[src/rtl/fwd_operand_unit.sv]
// Operand forwarding unit: tracks in-flight destinations over STAGES stages, picks the youngest ready producer
// per source operand and raises a load-use stall. Optional stall counter built when FWD_PERF_EN is defined.
module fwd_operand_unit #(
  parameter int DATA_W           = 32,
  parameter int REG_AW           = 5,
  parameter int STAGES           = 3,
  parameter int NOPS             = 2,
  parameter int LOAD_READY_STAGE = 1,
  localparam int SELW            = $clog2(STAGES + 1)
) (
  input  logic                     CLK,
  input  logic                     nRST,
  input  logic                     stall_ext,
  input  logic                     flush,
  input  logic                     id_valid,
  input  logic                     id_wen,
  input  logic [REG_AW-1:0]        id_wsel,
  input  logic                     id_is_load,
  input  logic [NOPS*REG_AW-1:0]   id_rsel,
  input  logic [NOPS*DATA_W-1:0]   id_rdat,
  input  logic [STAGES*DATA_W-1:0] stage_result,
  input  logic                     cnt_clr,
  output logic [NOPS*DATA_W-1:0]   op_out,
  output logic [NOPS*SELW-1:0]     fwd_sel,
  output logic                     hazard_stall,
  output logic [15:0]              stall_count
);

  logic [STAGES-1:0] vld_q, vld_d;
  logic [STAGES-1:0] wen_q, wen_d;
  logic [STAGES-1:0] ld_q, ld_d;
  logic [REG_AW-1:0] wsel_q [STAGES];
  logic [REG_AW-1:0] wsel_d [STAGES];
  logic [NOPS-1:0]   unres;
  logic              hit;

  // Stage 0 is the youngest entry; a stalled or flushed ID slot enters as a bubble.
  always_comb begin
    vld_d  = vld_q;
    wen_d  = wen_q;
    ld_d   = ld_q;
    wsel_d = wsel_q;
    if (!stall_ext) begin
      for (int k = STAGES - 1; k > 0; k--) begin
        vld_d[k]  = vld_q[k-1];
        wen_d[k]  = wen_q[k-1];
        ld_d[k]   = ld_q[k-1];
        wsel_d[k] = wsel_q[k-1];
      end
      vld_d[0]  = id_valid && !hazard_stall && !flush;
      wen_d[0]  = id_wen;
      ld_d[0]   = id_is_load;
      wsel_d[0] = id_wsel;
    end
  end

  always_ff @(posedge CLK or negedge nRST) begin
    if (!nRST) begin
      vld_q <= '0;
      wen_q <= '0;
      ld_q  <= '0;
      for (int k = 0; k < STAGES; k++) wsel_q[k] <= '0;
    end else begin
      vld_q  <= vld_d;
      wen_q  <= wen_d;
      ld_q   <= ld_d;
      wsel_q <= wsel_d;
    end
  end

  // Only the youngest match is considered; an unready youngest load blocks older stages.
  always_comb begin
    op_out  = id_rdat;
    fwd_sel = '0;
    unres   = '0;
    hit     = 1'b0;
    for (int i = 0; i < NOPS; i++) begin
      hit = 1'b0;
      for (int k = 0; k < STAGES; k++) begin
        if (!hit && vld_q[k] && wen_q[k] &&
            (wsel_q[k] == id_rsel[i*REG_AW +: REG_AW]) &&
            (id_rsel[i*REG_AW +: REG_AW] != '0)) begin
          hit = 1'b1;
          if (ld_q[k] && (k < LOAD_READY_STAGE)) begin
            unres[i] = 1'b1;
          end else begin
            fwd_sel[i*SELW +: SELW]  = SELW'(k + 1);
            op_out[i*DATA_W +: DATA_W] = stage_result[k*DATA_W +: DATA_W];
          end
        end
      end
    end
  end

  assign hazard_stall = id_valid && (|unres);

`ifdef FWD_PERF_EN
  logic [15:0] stall_cnt_q, stall_cnt_d;

  always_comb begin
    stall_cnt_d = stall_cnt_q;
    if (cnt_clr) begin
      stall_cnt_d = '0;
    end else if (hazard_stall && !stall_ext && (stall_cnt_q != 16'hFFFF)) begin
      stall_cnt_d = stall_cnt_q + 16'd1;
    end
  end

  always_ff @(posedge CLK or negedge nRST) begin
    if (!nRST) stall_cnt_q <= '0;
    else       stall_cnt_q <= stall_cnt_d;
  end

  assign stall_count = stall_cnt_q;
`else
  logic unused_cnt_clr;
  assign unused_cnt_clr = cnt_clr;
  assign stall_count    = '0;
`endif

endmodule

[config.mk]
export PLATFORM = asap7
export DESIGN_NAME = fwd_operand_unit
export DESIGN_NICKNAME = d
export VERILOG_FILES = /design/src/rtl/fwd_operand_unit.sv
export SDC_FILE = /design/constraint.sdc
export NUM_CORES = 1
export LEC_CHECK = 0
export BUFFER_PORTS_ARGS = -buffer_cell BUFx2_ASAP7_75t_R
export CAP_MARGIN = 10
export CORE_MARGIN = 1
export CORE_UTILIZATION = 30
export CORNER = TC
export DETAILED_ROUTE_END_ITERATION = 16
export GPL_TIMING_DRIVEN = 1
export MAX_ROUTING_LAYER = M5
export PLACE_DENSITY = 0.63
export SLEW_MARGIN = 20
export SYNTH_ARGS = -nofsm -noshare
export SYNTH_HDL_FRONTEND = slang
export SYNTH_SLANG_ARGS = --single-unit
[constraint.sdc]
# times in ps, capacitances in fF
create_clock -name CLK -period 360 [get_ports CLK]
set_input_delay 36 -clock CLK [delete_from_list [all_inputs] [get_ports CLK]]
set_output_delay 36 -clock CLK [all_outputs]
set_load 1 [all_outputs]
* After elaboration in Yosys (flattened, before gate mapping)
Cells that the tools add are included.
** Word-level totals
- Word-level logic and storage cells :: 67
- Flip-flop bits (word level) :: 22
- Input port bits :: 183
** Cells by class
- Reductions and logical operators :: 33
- Muxes and demuxes :: 22
- Equality and inequality tests :: 6
** Operator list (number)
- 32-bit 2-to-1 mux :: 8
- 5-bit == test :: 6
- 1-bit logical AND :: 24
- 2-bit 2-to-1 mux :: 5
- 5-bit nonzero test :: 2
- 1-bit 2-to-1 mux :: 9
- 1-bit zero test :: 6
- 2-bit OR reduction :: 1

* Logic depth before layout (Yosys ltp)
Gate-level depths: netlist (run 1).
- Depth in word-level cells :: 16
- Mapped depth :: 9

* Worst setup path before layout (run 1)
Ideal clock, no wire load.
- Path type :: reg2out
- From :: register wsel_q[14] (netlist name)
- To :: output op_out[42]
- Required time :: 324.0 ps
- Path slack :: 11.9 ps
- Data arrival time :: 312.1 ps
- Cell stages (with the launch flop) :: 9
- Path buffers :: 3
- Cell sequence :: DFFASRHQNx1 > XNOR2x2 > OR5x1 > BUFx3 > OR2x6 > AND2x4 > BUFx6f > BUFx6f > AO222x2
** Between the ends
- Word-level cells in the longest chain between the ends :: 16
- Elaborated cells on any way between the ends :: 18
- Classes of those cells :: eq/ne: 1; mux: 5; reduce/logical: 12
** Ends and longest elaborated chain
- from (decl) :: line 32 : logic [REG_AW-1:0] wsel_q [STAGES];
- from (signal assigned) :: line 67 : wsel_q <= wsel_d;
- 5-bit == test (*) :: line 81 : (wsel_q[k] == id_rsel[i*REG_AW +: REG_AW]) &&
- 1-bit logical AND (*) :: line 80 : if (!hit && vld_q[k] && wen_q[k] &&
- 1-bit logical AND (*) :: line 81
- 1-bit 2-to-1 mux :: line 80
- 1-bit zero test :: line 80
- 1-bit logical AND (3 in series) :: line 80
- 1-bit logical AND :: line 81
- 1-bit 2-to-1 mux :: line 80
- 1-bit zero test :: line 80
- 1-bit logical AND (3 in series) :: line 80
- 1-bit logical AND :: line 81
- 32-bit 2-to-1 mux (*) :: line 80
- to (decl) :: line 23 : output logic [NOPS*DATA_W-1:0] op_out,
Mark *: on every way between the ends. The rest lies on a longest branch, timed or not.

* Worst setup path in the final report (run 1)
- From :: register wsel_q[14] (netlist name)
- To :: output op_out[33]
The elaborated chain is that of the path after synthesis.

==> impl_table.tex, run 1 <==
\begin{tabular}{lr}
\hline
Metric & Value \\
\hline
\multicolumn{2}{l}{\textbf{Timing}} \\
Slew headroom & 0.574 \\
Period minus WS final & 415 ps \\
Timing-limited maximum frequency & $\sim$2400 MHz \\
Slew at the pin with the worst max-slew slack & 136 ps \\
Pins over their slew limit & 0 \\
Unrepaired setup endpoints after global routing & yes \\
Hold Violations, Final & 0 \\
Final worst setup slack & -54.6 ps \\
Endpoints failing setup & between 60 and 70 \\
Final total negative setup slack & -3224 ps \\
Fin Clk Skew & roughly 2.8 ps \\
Period Utilization, post-route & 1.15 \\
\multicolumn{2}{l}{\textbf{Cells and area}} \\
Layout overhead on the synthesized area & 50.0\% \\
Fraction of final layout cells sized beyond drive strength 1 & 0.574 \\
Fin nets & 975 \\
Commonest non-fill, non-tap cell in the layout & BUFx2\_ASAP7\_75t\_R \\
Final cell utilization of the core & 0.457 \\
Commonest cells after routing, fill and taps aside & BUFx2\_ASAP7\_75t\_R (195), BUFx3\_ASAP7\_75t\_R (94), AO21x1\_ASAP7\_75t\_R (88) \\
Antenna cells & 0 \\
\multicolumn{2}{l}{\textbf{Routing}} \\
Final WL & around 2300 um \\
WL per Instance & between 2 and 3 um \\
M3 WL & about 1000 um \\
Number of remaining DRC errors & 0 \\
Vias per inst & 7.33 \\
Via count of the routed design & around 6500 \\
Detailed-router iteration count before antenna repair & 4 \\
DR WL M4 & approximately 360 um \\
Post-route antenna net violation count & 0 \\
Violation count after the first detailed-route iteration & around 230 \\
Wire length the detailed router placed on M2 & about 800 um \\
\multicolumn{2}{l}{\textbf{Critical path}} \\
Worst EP arrival & 379 ps \\
Startpoint of the most critical register-to-register path & wsel\_q[14] \\
Worst Setup End Kind & output port \\
R2R Setup Slk & roughly 44 ps \\
Required time at the endpoint of the critical path & between 300 and 400 ps \\
Worst reg-to-reg path cell count & 8 \\
Worst setup path category & flop to output port \\
Crit Reg-Reg Endpoint & vld\_q[0] \\
Type of origin of the critical path & flop \\
Max FO, Critical Path & 6 \\
\multicolumn{2}{l}{\textbf{Yosys}} \\
Syn Inst Count & 493 \\
XOR/XNOR share of the synthesized area & 0.0858 \\
Total of warnings raised by yosys & 1 \\
Post-synth cell types & 39 \\
Seq/Total Area, Yosys & 0.148 \\
Synthesized-area fraction occupied by adder cells & 0 \\
Area of the mapped netlist & 56.2 sq um \\
Post-synthesis compound-gate area fraction & 0.481 \\
Number of storage elements in the synthesis netlist & 22 \\
Main combinational cell family by area after synthesis & compound AO/OA/AOI/OAI gates \\
Syn avg cell area & roughly 0.11 sq um \\
Synth area leaders & DFFASRHQNx1\_ASAP7\_75t\_R (15\%), AO21x1\_ASAP7\_75t\_R (14\%), OA21x2\_ASAP7\_75t\_R (7.1\%) \\
Basic-gate share of the synthesized area counting and, or, nand and nor cells & 0.153 \\
Top cell type by total area after synthesis & DFFASRHQNx1\_ASAP7\_75t\_R \\
Top-area cell type share of the netlist area & 0.148 \\
\multicolumn{2}{l}{\textbf{Global routing}} \\
Global-route usage over all layers & 0.134 \\
Wire length of the first global-routing pass & roughly 3300 um \\
Via count of the first global-routing pass & roughly 5700 \\
Global-route congestion overflow total & 0 \\
Pin count of the biggest net entering global routing & 34 \\
\multicolumn{2}{l}{\textbf{Clock tree}} \\
CTS tree & built \\
Skew-Pair Late Insertion Delay & 53 ps \\
Total number of H-tree levels & 1 \\
Clock sink total & 22 \\
Root Driver & BUFx4\_ASAP7\_75t\_R \\
Cts bufs inserted & 3 \\
Buffers from clock root to sink, at most & 2 \\
Clock-pin slew of the registers on the worst-case setup and hold paths & between 20 and 25 ps \\
\multicolumn{2}{l}{\textbf{Floorplan}} \\
Chip height & roughly 16 um \\
I/O pin count & roughly 270 \\
Width of the chip & around 16 um \\
Effective utilization at floorplan & 0.305 \\
Die Footprint & between 200 and 250 sq um \\
Total core area & between 150 and 200 sq um \\
Number of rows created at floorplan & 50 \\
\multicolumn{2}{l}{\textbf{Outcome}} \\
Run status & finished, violations left \\
Violations in the final reports & negative setup slack \\
\multicolumn{2}{l}{\textbf{Run}} \\
Max-cap violations & 0 \\
\multicolumn{2}{l}{\textbf{Min path}} \\
Class of the worst hold path & input pin to flop \\
Worst hold path depth & 2 \\
Destination of the worst hold path & ld\_q[0] \\
Hold Startpoint & id\_is\_load \\
\multicolumn{2}{l}{\textbf{Power}} \\
Leakage power summed over all cells & between 70 and 80 nW \\
VDD IR-drop max & 1.87 mV \\
Power per standard cell area & roughly 4000 mW/mm\^{}2 \\
\multicolumn{2}{l}{\textbf{Placement}} \\
Port buffer count & 250 \\
Post-placement worst setup slack & approximately 3.4 ps \\
Global placement routability congestion & $\sim$0.65 \\
Half-perimeter wire length of the detailed placement result & 1730 um \\
\hline
\end{tabular}
[sequential cells by signal, indices dropped and copies added, names as in the netlist]
name,flops
ld_q,1
wsel_q,15
vld_q,3
wen_q,3
[power breakdown]
part / leakage [nW] / internal [W] / switching (W)
Clock: 0.597 / 0.0000244 / 0.0000218
Sequential: 3.96 / 0.0000685 / 0.0000103
Combinational: 70.8 / 0.000128 / 0.0000900
Total: 75.4 / 0.000221 / 0.000122
[worst max-delay path, cell delays in order, from the launching register on]
cell and delay, ps:
DFFASRHQNx1_ASAP7_75t_R 79, BUFx3_ASAP7_75t_R 29, XOR2x2_ASAP7_75t_R 32, AND5x2_ASAP7_75t_R 55, BUFx3_ASAP7_75t_R 32, AOI21x1_ASAP7_75t_R 11
AO21x1_ASAP7_75t_R 24, AO222x2_ASAP7_75t_R 39, BUFx2_ASAP7_75t_R 21
[metal layers]
layer | track usage | vias up | part of all wire
M1 | - | 2391 | -
M2 | 0.241 | 3402 | 0.35
M3 | 0.195 | 621 | 0.44
M4 | 0.0378 | 119 | 0.16
M5 | 0.0313 | 0 | 0.053
M6 | - | 0 | 0
M7 | - | - | 0
[cell usage after synthesis]
cell and count:
OR3x1_ASAP7_75t_R 1, OR4x1_ASAP7_75t_R 9, NAND3x1_ASAP7_75t_R 3, OR2x2_ASAP7_75t_R 5
AO22x2_ASAP7_75t_R 1, AND5x1_ASAP7_75t_R 4, AOI211x1_ASAP7_75t_R 1, OR2x6_ASAP7_75t_R 1
AO222x2_ASAP7_75t_R 22, TIELOx1_ASAP7_75t_R 1, AOI22x1_ASAP7_75t_R 8, NAND2x1_ASAP7_75t_R 9
AOI21x1_ASAP7_75t_R 33, NOR2x1_ASAP7_75t_R 5, XOR2x2_ASAP7_75t_R 20, DFFASRHQNx1_ASAP7_75t_R 22
AO21x1_ASAP7_75t_R 88, AND3x1_ASAP7_75t_R 21, XNOR2x1_ASAP7_75t_R 1, AND2x2_ASAP7_75t_R 18
BUFx2_ASAP7_75t_R 52, AO221x1_ASAP7_75t_R 24, BUFx4f_ASAP7_75t_R 3, NAND2x2_ASAP7_75t_R 1
AND4x1_ASAP7_75t_R 2, OA211x2_ASAP7_75t_R 2, INVx1_ASAP7_75t_R 51, OR5x1_ASAP7_75t_R 4
OAI22x1_ASAP7_75t_R 1, BUFx6f_ASAP7_75t_R 4, OAI21x1_ASAP7_75t_R 1, TIEHIx1_ASAP7_75t_R 1
BUFx3_ASAP7_75t_R 4, AO32x1_ASAP7_75t_R 16, NOR3x1_ASAP7_75t_R 2, OA21x2_ASAP7_75t_R 39
AND2x4_ASAP7_75t_R 2, AO221x2_ASAP7_75t_R 2, XNOR2x2_ASAP7_75t_R 9
[how the worst max path moves through the flow]
stage,start,to,slack [ps],cells after the start
final,wsel_q[14],op_out[33],-55,8
after global routing,wsel_q[14],op_out[33],-63,8
after CTS,wsel_q[12],op_out[7],-54,7
after detailed placement,wsel_q[12],op_out[8],3,7
after global placement,wsel_q[14],op_out[35],5,6
after floorplan,wsel_q[14],op_out[42],12,8
[logic make-up (layout without fill, tap and decap cells)]
| family | after synthesis | count (layout) |
|---|---|---|
| other | 2 | 38 |
| XOR/XNOR | 30 | 30 |
| AND/OR/NAND/NOR | 87 | 88 |
| buffers and inverters | 114 | 375 |
| flip-flops | 22 | 22 |
| AO/OA/AOI/OAI | 238 | 238 |
[layout make-up]
type                    count  area [sq um]
inverters                  51          2.27
clock buffers               4         0.481
multi-input cells         356          41.4
repair buffers            320          27.3
fillers                  1025           100
flip-flops and latches     22          8.34
well taps                 100          2.92
tie cells                  38          1.66
[through the flow]
step                      hold slack [ps]  cells  area, sq um  total power [W]
final                                2.19    891         84.3         0.000343
after global routing                0.822    891         84.3         0.000355
after floorplan                      14.8    529         57.8         0.000202
after CTS                           0.271    872         81.6         0.000333
after detailed placement             54.5    853         77.8         0.000278
after global placement               54.6    853         77.8         0.000277
[what timing repair did]
item                                    CTS  global route
setup buffers                             3            12
cloned                                    7             5
hold endpoints to repair                 26             2
resized for setup                        78            39
pin swaps                                20            18
endpoints found under the setup margin   69            69
hold buffers                              5             2
Power figures use the tool's default switching activity.
==> run 2: changes to the inputs <==
--- a/config.mk
+++ b/config.mk
@@ -5,15 +5,15 @@
 export SDC_FILE = /design/constraint.sdc
 export NUM_CORES = 1
 export LEC_CHECK = 0
-export BUFFER_PORTS_ARGS = -buffer_cell BUFx2_ASAP7_75t_R
 export CAP_MARGIN = 10
 export CORE_MARGIN = 1
 export CORE_UTILIZATION = 30
 export CORNER = TC
 export DETAILED_ROUTE_END_ITERATION = 16
+export DONT_BUFFER_PORTS = 1
 export GPL_TIMING_DRIVEN = 1
 export MAX_ROUTING_LAYER = M5
-export PLACE_DENSITY = 0.63
+export PLACE_DENSITY = 0.5
 export SLEW_MARGIN = 20
 export SYNTH_ARGS = -nofsm -noshare
 export SYNTH_HDL_FRONTEND = slang
==> run 2 against run 1 <==
The flow still finishes with violations (negative setup slack). Combinational power shrank 29%. Register-to-register slack gained 15 ps. Core utilization shrank 10 points. Critical endpoint is now op_out[15]. Critical path depth shrank 2. Worst setup slack gained 18 ps. Largest cell class unchanged. Global-route usage shrank 1.2 points. Sequential share of layout area grew 2.9 points. Worst hold slack lost 0.51 ps. Via count shrank 15%. First-iteration DRC count grew 9.2%. Cell count shrank 28%.
==> impl_table.tex, run 2 (same netlist as run 1, synthesis figures left out) <==
\begin{tabular}{lr}
\hline
Metric & Value \\
\hline
\multicolumn{2}{l}{\textbf{Critical path}} \\
Worst reg-to-reg path cell count & 8 (unchanged) \\
Crit Reg-Reg Endpoint & vld\_q[0] \\
Worst setup path category & flop to output port \\
Startpoint of the most critical register-to-register path & wsel\_q[10] \\
Worst setup path endpoint & op\_out[15] \\
Max FO, Critical Path & 16 (+10) \\
Worst Setup End Kind & output port \\
Worst setup path startpoint & wsel\_q[14] \\
Worst EP arrival & 361 ps (-18 ps) \\
Type of origin of the critical path & flop \\
R2R Setup Slk & 59 ps (+15 ps) \\
Required time at the endpoint of the critical path & 324 ps (about the same) \\
\multicolumn{2}{l}{\textbf{Timing}} \\
Final worst setup slack & -36.7 ps (+17.9 ps) \\
Final total negative setup slack & -1981 ps (+1243 ps) \\
Period minus WS final & 397 ps (-17.9 ps) \\
Slew at the pin with the worst max-slew slack & 142 ps (+5.70 ps) \\
Timing-limited maximum frequency & 2520 MHz (+4.5\%) \\
Endpoints failing setup & 68 (-1.4\%) \\
Period Utilization, post-route & 1.10 (-0.0498) \\
Fin Clk Skew & 2.20 ps (-0.555 ps) \\
Hold Violations, Final & 0 (unchanged) \\
Unrepaired setup endpoints after global routing & yes \\
Worst Hold Margin & 1.67 ps (-0.515 ps) \\
Pins over their slew limit & 0 (unchanged) \\
Slew headroom & 0.556 (-0.0178) \\
\multicolumn{2}{l}{\textbf{Routing}} \\
Post-route antenna net violation count & 0 (unchanged) \\
Via count of the routed design & 5566 (-15\%) \\
Wire length the detailed router placed on M2 & 705 um (-12\%) \\
Vias per inst & 8.71 (+19\%) \\
Number of remaining DRC errors & 0 (unchanged) \\
Detailed-router iteration count before antenna repair & 5 (+1) \\
Violation count after the first detailed-route iteration & 250 (+9.2\%) \\
M3 WL & 961 um (-4.0\%) \\
Final WL & 2240 um (-1.7\%) \\
DR WL M4 & 381 um (+6.7\%) \\
WL per Instance & 3.51 um (+37\%) \\
\multicolumn{2}{l}{\textbf{Floorplan}} \\
Die Footprint & 246 sq um (unchanged) \\
Width of the chip & 15.7 um (unchanged) \\
Chip height & 15.7 um (unchanged) \\
Total core area & 184 sq um (unchanged) \\
Number of rows created at floorplan & 50 (unchanged) \\
I/O pin count & 268 (unchanged) \\
Effective utilization at floorplan & 0.305 (unchanged) \\
\multicolumn{2}{l}{\textbf{Power}} \\
VDD IR-drop max & 1.43 mV (-24\%) \\
Leakage power summed over all cells & 54.2 nW (-28\%) \\
Power per standard cell area & 4130 mW/mm\^{}2 (+1.6\%) \\
\multicolumn{2}{l}{\textbf{Clock tree}} \\
Skew-Pair Late Insertion Delay & 52 ps (about the same) \\
Cts bufs inserted & 3 (unchanged) \\
CTS tree & built \\
Buffers from clock root to sink, at most & 2 (unchanged) \\
Clock-pin slew of the registers on the worst-case setup and hold paths & 23 ps (-2 ps) \\
Root Driver & BUFx4\_ASAP7\_75t\_R \\
Clock sink total & 22 (unchanged) \\
Total number of H-tree levels & 1 (unchanged) \\
\multicolumn{2}{l}{\textbf{Global routing}} \\
Global-route congestion overflow total & 0 (unchanged) \\
Via count of the first global-routing pass & 4791 (-16\%) \\
Global-route usage over all layers & 0.123 (-0.0116) \\
Wire length of the first global-routing pass & 2920 um (-10\%) \\
Pin count of the biggest net entering global routing & 34 (unchanged) \\
\multicolumn{2}{l}{\textbf{Cells and area}} \\
Layout overhead on the synthesized area & 15.8\% \\
Commonest cells after routing, fill and taps aside & AO21x1\_ASAP7\_75t\_R (88), INVx1\_ASAP7\_75t\_R (50), OA21x2\_ASAP7\_75t\_R (39) \\
Max FFs per register & 15 (unchanged) \\
Commonest non-fill, non-tap cell in the layout & AO21x1\_ASAP7\_75t\_R \\
Biggest register & wsel\_q \\
Fin nets & 724 (-26\%) \\
Fraction of final layout cells sized beyond drive strength 1 & 0.377 (-0.197) \\
Largest registers & wsel\_q: 15 flops, vld\_q: 3 flops, wen\_q: 3 flops \\
Final cell utilization of the core & 0.353 (-0.104) \\
Antenna cells & 0 (unchanged) \\
\multicolumn{2}{l}{\textbf{Outcome}} \\
Violations in the final reports & negative setup slack \\
Run status & finished, violations left \\
\multicolumn{2}{l}{\textbf{Placement}} \\
Port buffer count & 0 (-100\%) \\
Half-perimeter wire length of the detailed placement result & 1590 um (-8.1\%) \\
Global placement routability congestion & 0.644 (-1.6\%) \\
Post-placement worst setup slack & 4.83 ps (+1.44 ps) \\
\multicolumn{2}{l}{\textbf{Run}} \\
Max-cap violations & 0 (unchanged) \\
\multicolumn{2}{l}{\textbf{Min path}} \\
Class of the worst hold path & input pin to flop \\
Worst hold path depth & 2 (unchanged) \\
\hline
\end{tabular}
==> run 2: worst max-delay path, cell delays in order, from the launching register on <==
cell and delay, ps:
DFFASRHQNx1_ASAP7_75t_R 78, XNOR2x2_ASAP7_75t_R 45, OR5x2_ASAP7_75t_R 68, BUFx6f_ASAP7_75t_R 33, OA21x2_ASAP7_75t_R 27, AO21x1_ASAP7_75t_R 21
AO221x1_ASAP7_75t_R 32
==> run 2: report_power, final <==
part           switching [W]  internal, W  leakage (nW)
Clock              0.0000207    0.0000153         0.358
Combinational      0.0000711    0.0000826          49.8
Sequential         0.0000106    0.0000686          3.96
==> run 2: how the worst min path moves through the flow <==
stage / from / endpoint
detailed placement: nRST / wsel_q[14]
finish: id_is_load / ld_q[0]
CTS: stall_ext / wsel_q[10]
global route: id_is_load / ld_q[0]
global placement: nRST / wen_q[0]
floorplan: nRST / ld_q[0]
==> run 2: metal layers <==
metal  up-vias  share of wire  track usage
M6           0              0            -
M1        1895              -            -
M4         191           0.17       0.0489
M7           -              0            -
M3         643           0.43        0.181
M2        2837           0.31        0.194
M5           0          0.087       0.0393
==> run 2: repair_timing <==
action,4_1_cts,5_1_grt
hold buffers,12,6
setup endpoints to repair,68,69
gates resized for setup,19,29
pin swaps,24,30
cloned,4,10
setup buffers,5,11
endpoints found under the hold margin,44,7
==> run 2: through the flow <==
step	power, W	area (sq um)	std cells
finish	0.000269	65.1	639
global route	0.000279	65.1	639
CTS	0.000258	61.7	612
detailed placement	0.000213	58.3	588
global placement	0.000212	58.3	588
floorplan	0.000202	57.8	529
==> run 2: area by class of cell <==
cell class                 count  area (sq um)
tie                           38          1.66
clock buffer                   3         0.306
fill                         904           119
inverter                      51          2.26
multi-input combinational    360          42.2
sequential                    22          8.34
timing repair buffer          65          7.46
tap                          100          2.92
==> run 3: changes to the inputs <==
--- a/config.mk
+++ b/config.mk
@@ -6,7 +6,6 @@
 export NUM_CORES = 1
 export LEC_CHECK = 0
 export CAP_MARGIN = 10
-export CORE_MARGIN = 1
 export CORE_UTILIZATION = 30
 export CORNER = TC
 export DETAILED_ROUTE_END_ITERATION = 16
@@ -14,6 +13,7 @@
 export GPL_TIMING_DRIVEN = 1
 export MAX_ROUTING_LAYER = M5
 export PLACE_DENSITY = 0.5
+export SKIP_CTS_REPAIR_TIMING = 1
 export SLEW_MARGIN = 20
 export SYNTH_ARGS = -nofsm -noshare
 export SYNTH_HDL_FRONTEND = slang
==> run 3 against run 2 <==
The flow still finishes with violations (negative setup slack). Register-to-register slack worse by 7 ps. Total power rose by 0.82%. Routed wire length increased by 0.58%. Via count grew 0.79%. Critical endpoint is now op_out[58]. Largest cell class unchanged. Largest power group unchanged.
==> impl_table.tex, run 3 (same netlist as run 1, synthesis figures left out) <==
\begin{tabular}{lr}
\hline
Metric & Value \\
\hline
\multicolumn{2}{l}{\textbf{Critical path}} \\
Worst setup path category & flop to output port \\
Cell type of the slowest stage on the worst timing path & DFFASRHQNx1\_ASAP7\_75t\_R \\
Max FO, Critical Path & 17 (+1) \\
Crit Reg-Reg Endpoint & vld\_q[0] \\
Worst reg-to-reg path cell count & 7 (-1) \\
Slowest stage delay, CP & 78 ps (about the same) \\
Worst EP arrival & 367 ps (+6 ps) \\
Buffer and inverter count on the worst path & 1 (unchanged) \\
CP delay by family, top & simple AND/OR/NAND/NOR gates \\
Startpoint of the most critical register-to-register path & wsel\_q[14] \\
R2R Setup Slk & 53 ps (-7 ps) \\
Worst Setup End Kind & output port \\
Type of origin of the critical path & flop \\
Chain of cells forming the critical path & XNOR2x2, OR5x1, NOR2x1, NOR3x1, BUFx10, AO222x2 \\
Required time at the endpoint of the critical path & 324 ps (about the same) \\
\multicolumn{2}{l}{\textbf{Routing}} \\
Via count of the routed design & 5610 (+0.79\%) \\
Violation count after the first detailed-route iteration & 194 (-22\%) \\
Final WL & 2260 um (+0.58\%) \\
Detailed-router iteration count before antenna repair & 4 (-1) \\
Post-route antenna net violation count & 0 (unchanged) \\
Vias per inst & 8.77 (+0.63\%) \\
Number of remaining DRC errors & 0 (unchanged) \\
WL per Instance & 3.53 um (+0.42\%) \\
\multicolumn{2}{l}{\textbf{Power}} \\
VDD IR-drop max & 1.47 mV (+2.9\%) \\
Leakage power summed over all cells & 51.8 nW (-4.3\%) \\
Int Power & 0.000167 W (+0.44\%) \\
Clock network fraction of design power & 0.136 (+0.002) \\
Final Power & 0.000271 W (+0.82\%) \\
Net switching power figure & 0.000104 W (+1.4\%) \\
Power per standard cell area & 4210 mW/mm\^{}2 (+2.1\%) \\
Sw Ratio & 0.383 (+0.00234) \\
Portion of total power attributed to combinational logic & 0.572 (about the same) \\
Sequential group share of total power & 0.292 (-0.002) \\
\multicolumn{2}{l}{\textbf{Timing}} \\
Fin Clk Skew & 2.31 ps (+0.107 ps) \\
Period Utilization, post-route & 1.12 (+0.0167) \\
Slew headroom & 0.563 (+0.00648) \\
Final worst setup slack & -42.7 ps (-6.01 ps) \\
Pins over their slew limit & 0 (unchanged) \\
Period minus WS final & 403 ps (+6.01 ps) \\
Hold Violations, Final & 0 (unchanged) \\
Unrepaired setup endpoints after global routing & yes \\
Slew at the pin with the worst max-slew slack & 140 ps (-2.07 ps) \\
Final total negative setup slack & -2320 ps (-339 ps) \\
Endpoints failing setup & 68 (unchanged) \\
Timing-limited maximum frequency & 2480 MHz (-1.5\%) \\
\multicolumn{2}{l}{\textbf{Floorplan}} \\
Width of the chip & 15.7 um (unchanged) \\
Chip height & 15.7 um (unchanged) \\
Effective utilization at floorplan & 0.305 (unchanged) \\
I/O pin count & 268 (unchanged) \\
Total core area & 184 sq um (unchanged) \\
Die Footprint & 246 sq um (unchanged) \\
Number of rows created at floorplan & 50 (unchanged) \\
\multicolumn{2}{l}{\textbf{Placement}} \\
Total instance count after detailed placement & 588 (unchanged) \\
Half-perimeter wire length of the detailed placement result & 1590 um (unchanged) \\
Global placement routability congestion & 0.644 (unchanged) \\
Port buffer count & 0 (unchanged) \\
Post-placement worst setup slack & 4.83 ps (unchanged) \\
\multicolumn{2}{l}{\textbf{Clock tree}} \\
CTS tree & built \\
Clock-pin slew of the registers on the worst-case setup and hold paths & 23 ps (about the same) \\
Root Driver & BUFx4\_ASAP7\_75t\_R \\
Buffers from clock root to sink, at most & 2 (unchanged) \\
Skew-Pair Late Insertion Delay & 52 ps (about the same) \\
Total number of H-tree levels & 1 (unchanged) \\
Clock sink total & 22 (unchanged) \\
Cts bufs inserted & 3 (unchanged) \\
\multicolumn{2}{l}{\textbf{Cells and area}} \\
Count of fill cells added during filler insertion & 911 (+0.77\%) \\
Fin nets & 725 (+0.14\%) \\
Max FFs per register & 15 (unchanged) \\
Layout overhead on the synthesized area & 14.4\% \\
Commonest cells after routing, fill and taps aside & AO21x1\_ASAP7\_75t\_R (88), INVx1\_ASAP7\_75t\_R (49), OA21x2\_ASAP7\_75t\_R (39) \\
Antenna cells & 0 (unchanged) \\
Commonest non-fill, non-tap cell in the layout & AO21x1\_ASAP7\_75t\_R \\
Biggest register & wsel\_q \\
Largest registers & wsel\_q: 15 flops, vld\_q: 3 flops, wen\_q: 3 flops \\
Final instance count without filler cells & 640 (+0.16\%) \\
Fraction of final layout cells sized beyond drive strength 1 & 0.372 (-0.00440) \\
\multicolumn{2}{l}{\textbf{Global routing}} \\
Global-route congestion overflow total & 0 (unchanged) \\
Global-route usage over all layers & 0.116 (-0.00666) \\
Pin count of the biggest net entering global routing & 34 (unchanged) \\
Wire length of the first global-routing pass & 2790 um (-4.7\%) \\
Via count of the first global-routing pass & 4637 (-3.2\%) \\
\multicolumn{2}{l}{\textbf{Outcome}} \\
Run status & finished, violations left \\
Violations in the final reports & negative setup slack \\
\multicolumn{2}{l}{\textbf{Min path}} \\
Hold Startpoint & id\_wsel[2] \\
Worst hold path depth & 2 (unchanged) \\
Class of the worst hold path & input pin to flop \\
Destination of the worst hold path & wsel\_q[12] \\
\multicolumn{2}{l}{\textbf{Run}} \\
Max-cap violations & 0 (unchanged) \\
\hline
\end{tabular}
-- run 3: power groups by stage --
stage	sequential, W	combinational, W	clock, W
after global routing	0.0000798	0.000161	0.0000390
final	0.0000790	0.000155	0.0000369
after detailed placement	0.0000816	0.000131	0
after global placement	0.0000815	0.000131	0
after floorplan	0.0000796	0.000123	0
after CTS	0.0000799	0.000132	0.0000367
-- run 3: area by class of cell --
class	instances	area [sq um]	share of cell area
Tie cell	38	1.66	0.0258
Timing Repair Buffer	65	6.90	0.107
Sequential cell	22	8.34	0.130
Tap cell	100	2.92	0.0453
Inverter	51	2.27	0.0354
Multi-Input combinational cell	361	41.9	0.652
Clock buffer	3	0.306	0.00476
-- run 3: worst max path at each step --
| stage | start | cells after the start | to | slack, ps |
|---|---|---|---|---|
| after floorplan | wsel_q[14] | 8 | op_out[42] | 12 |
| after global placement | wsel_q[12] | 5 | op_out[17] | 2 |
| after detailed placement | wsel_q[12] | 5 | op_out[19] | 5 |
| after CTS | wsel_q[12] | 5 | op_out[19] | -55 |
| after global routing | wsel_q[14] | 7 | op_out[63] | -48 |
| final | wsel_q[14] | 6 | op_out[58] | -43 |
-- run 3: stage by stage --
| stage | hold WS (ps) | util | instance area [sq um] |
|---|---|---|---|
| final | 1.36 | 0.349 | 64.3 |
| after global routing | 0.503 | 0.349 | 64.3 |
| after global placement | 15.3 | 0.316 | 58.3 |
| after floorplan | 14.8 | - | 57.8 |
| after CTS | -43.5 | 0.318 | 58.6 |
| after detailed placement | 15.4 | 0.316 | 58.3 |
-- run 3: per-layer routing --
layer / vias up / wire length (um) / track usage
M2: 2846 / 695 / 0.180
M4: 197 / 400 / 0.0483
M6: 0 / 0 / -
M7: - / 0 / -
M3: 663 / 962 / 0.170
M5: 0 / 198 / 0.0403
M1: 1904 / - / -
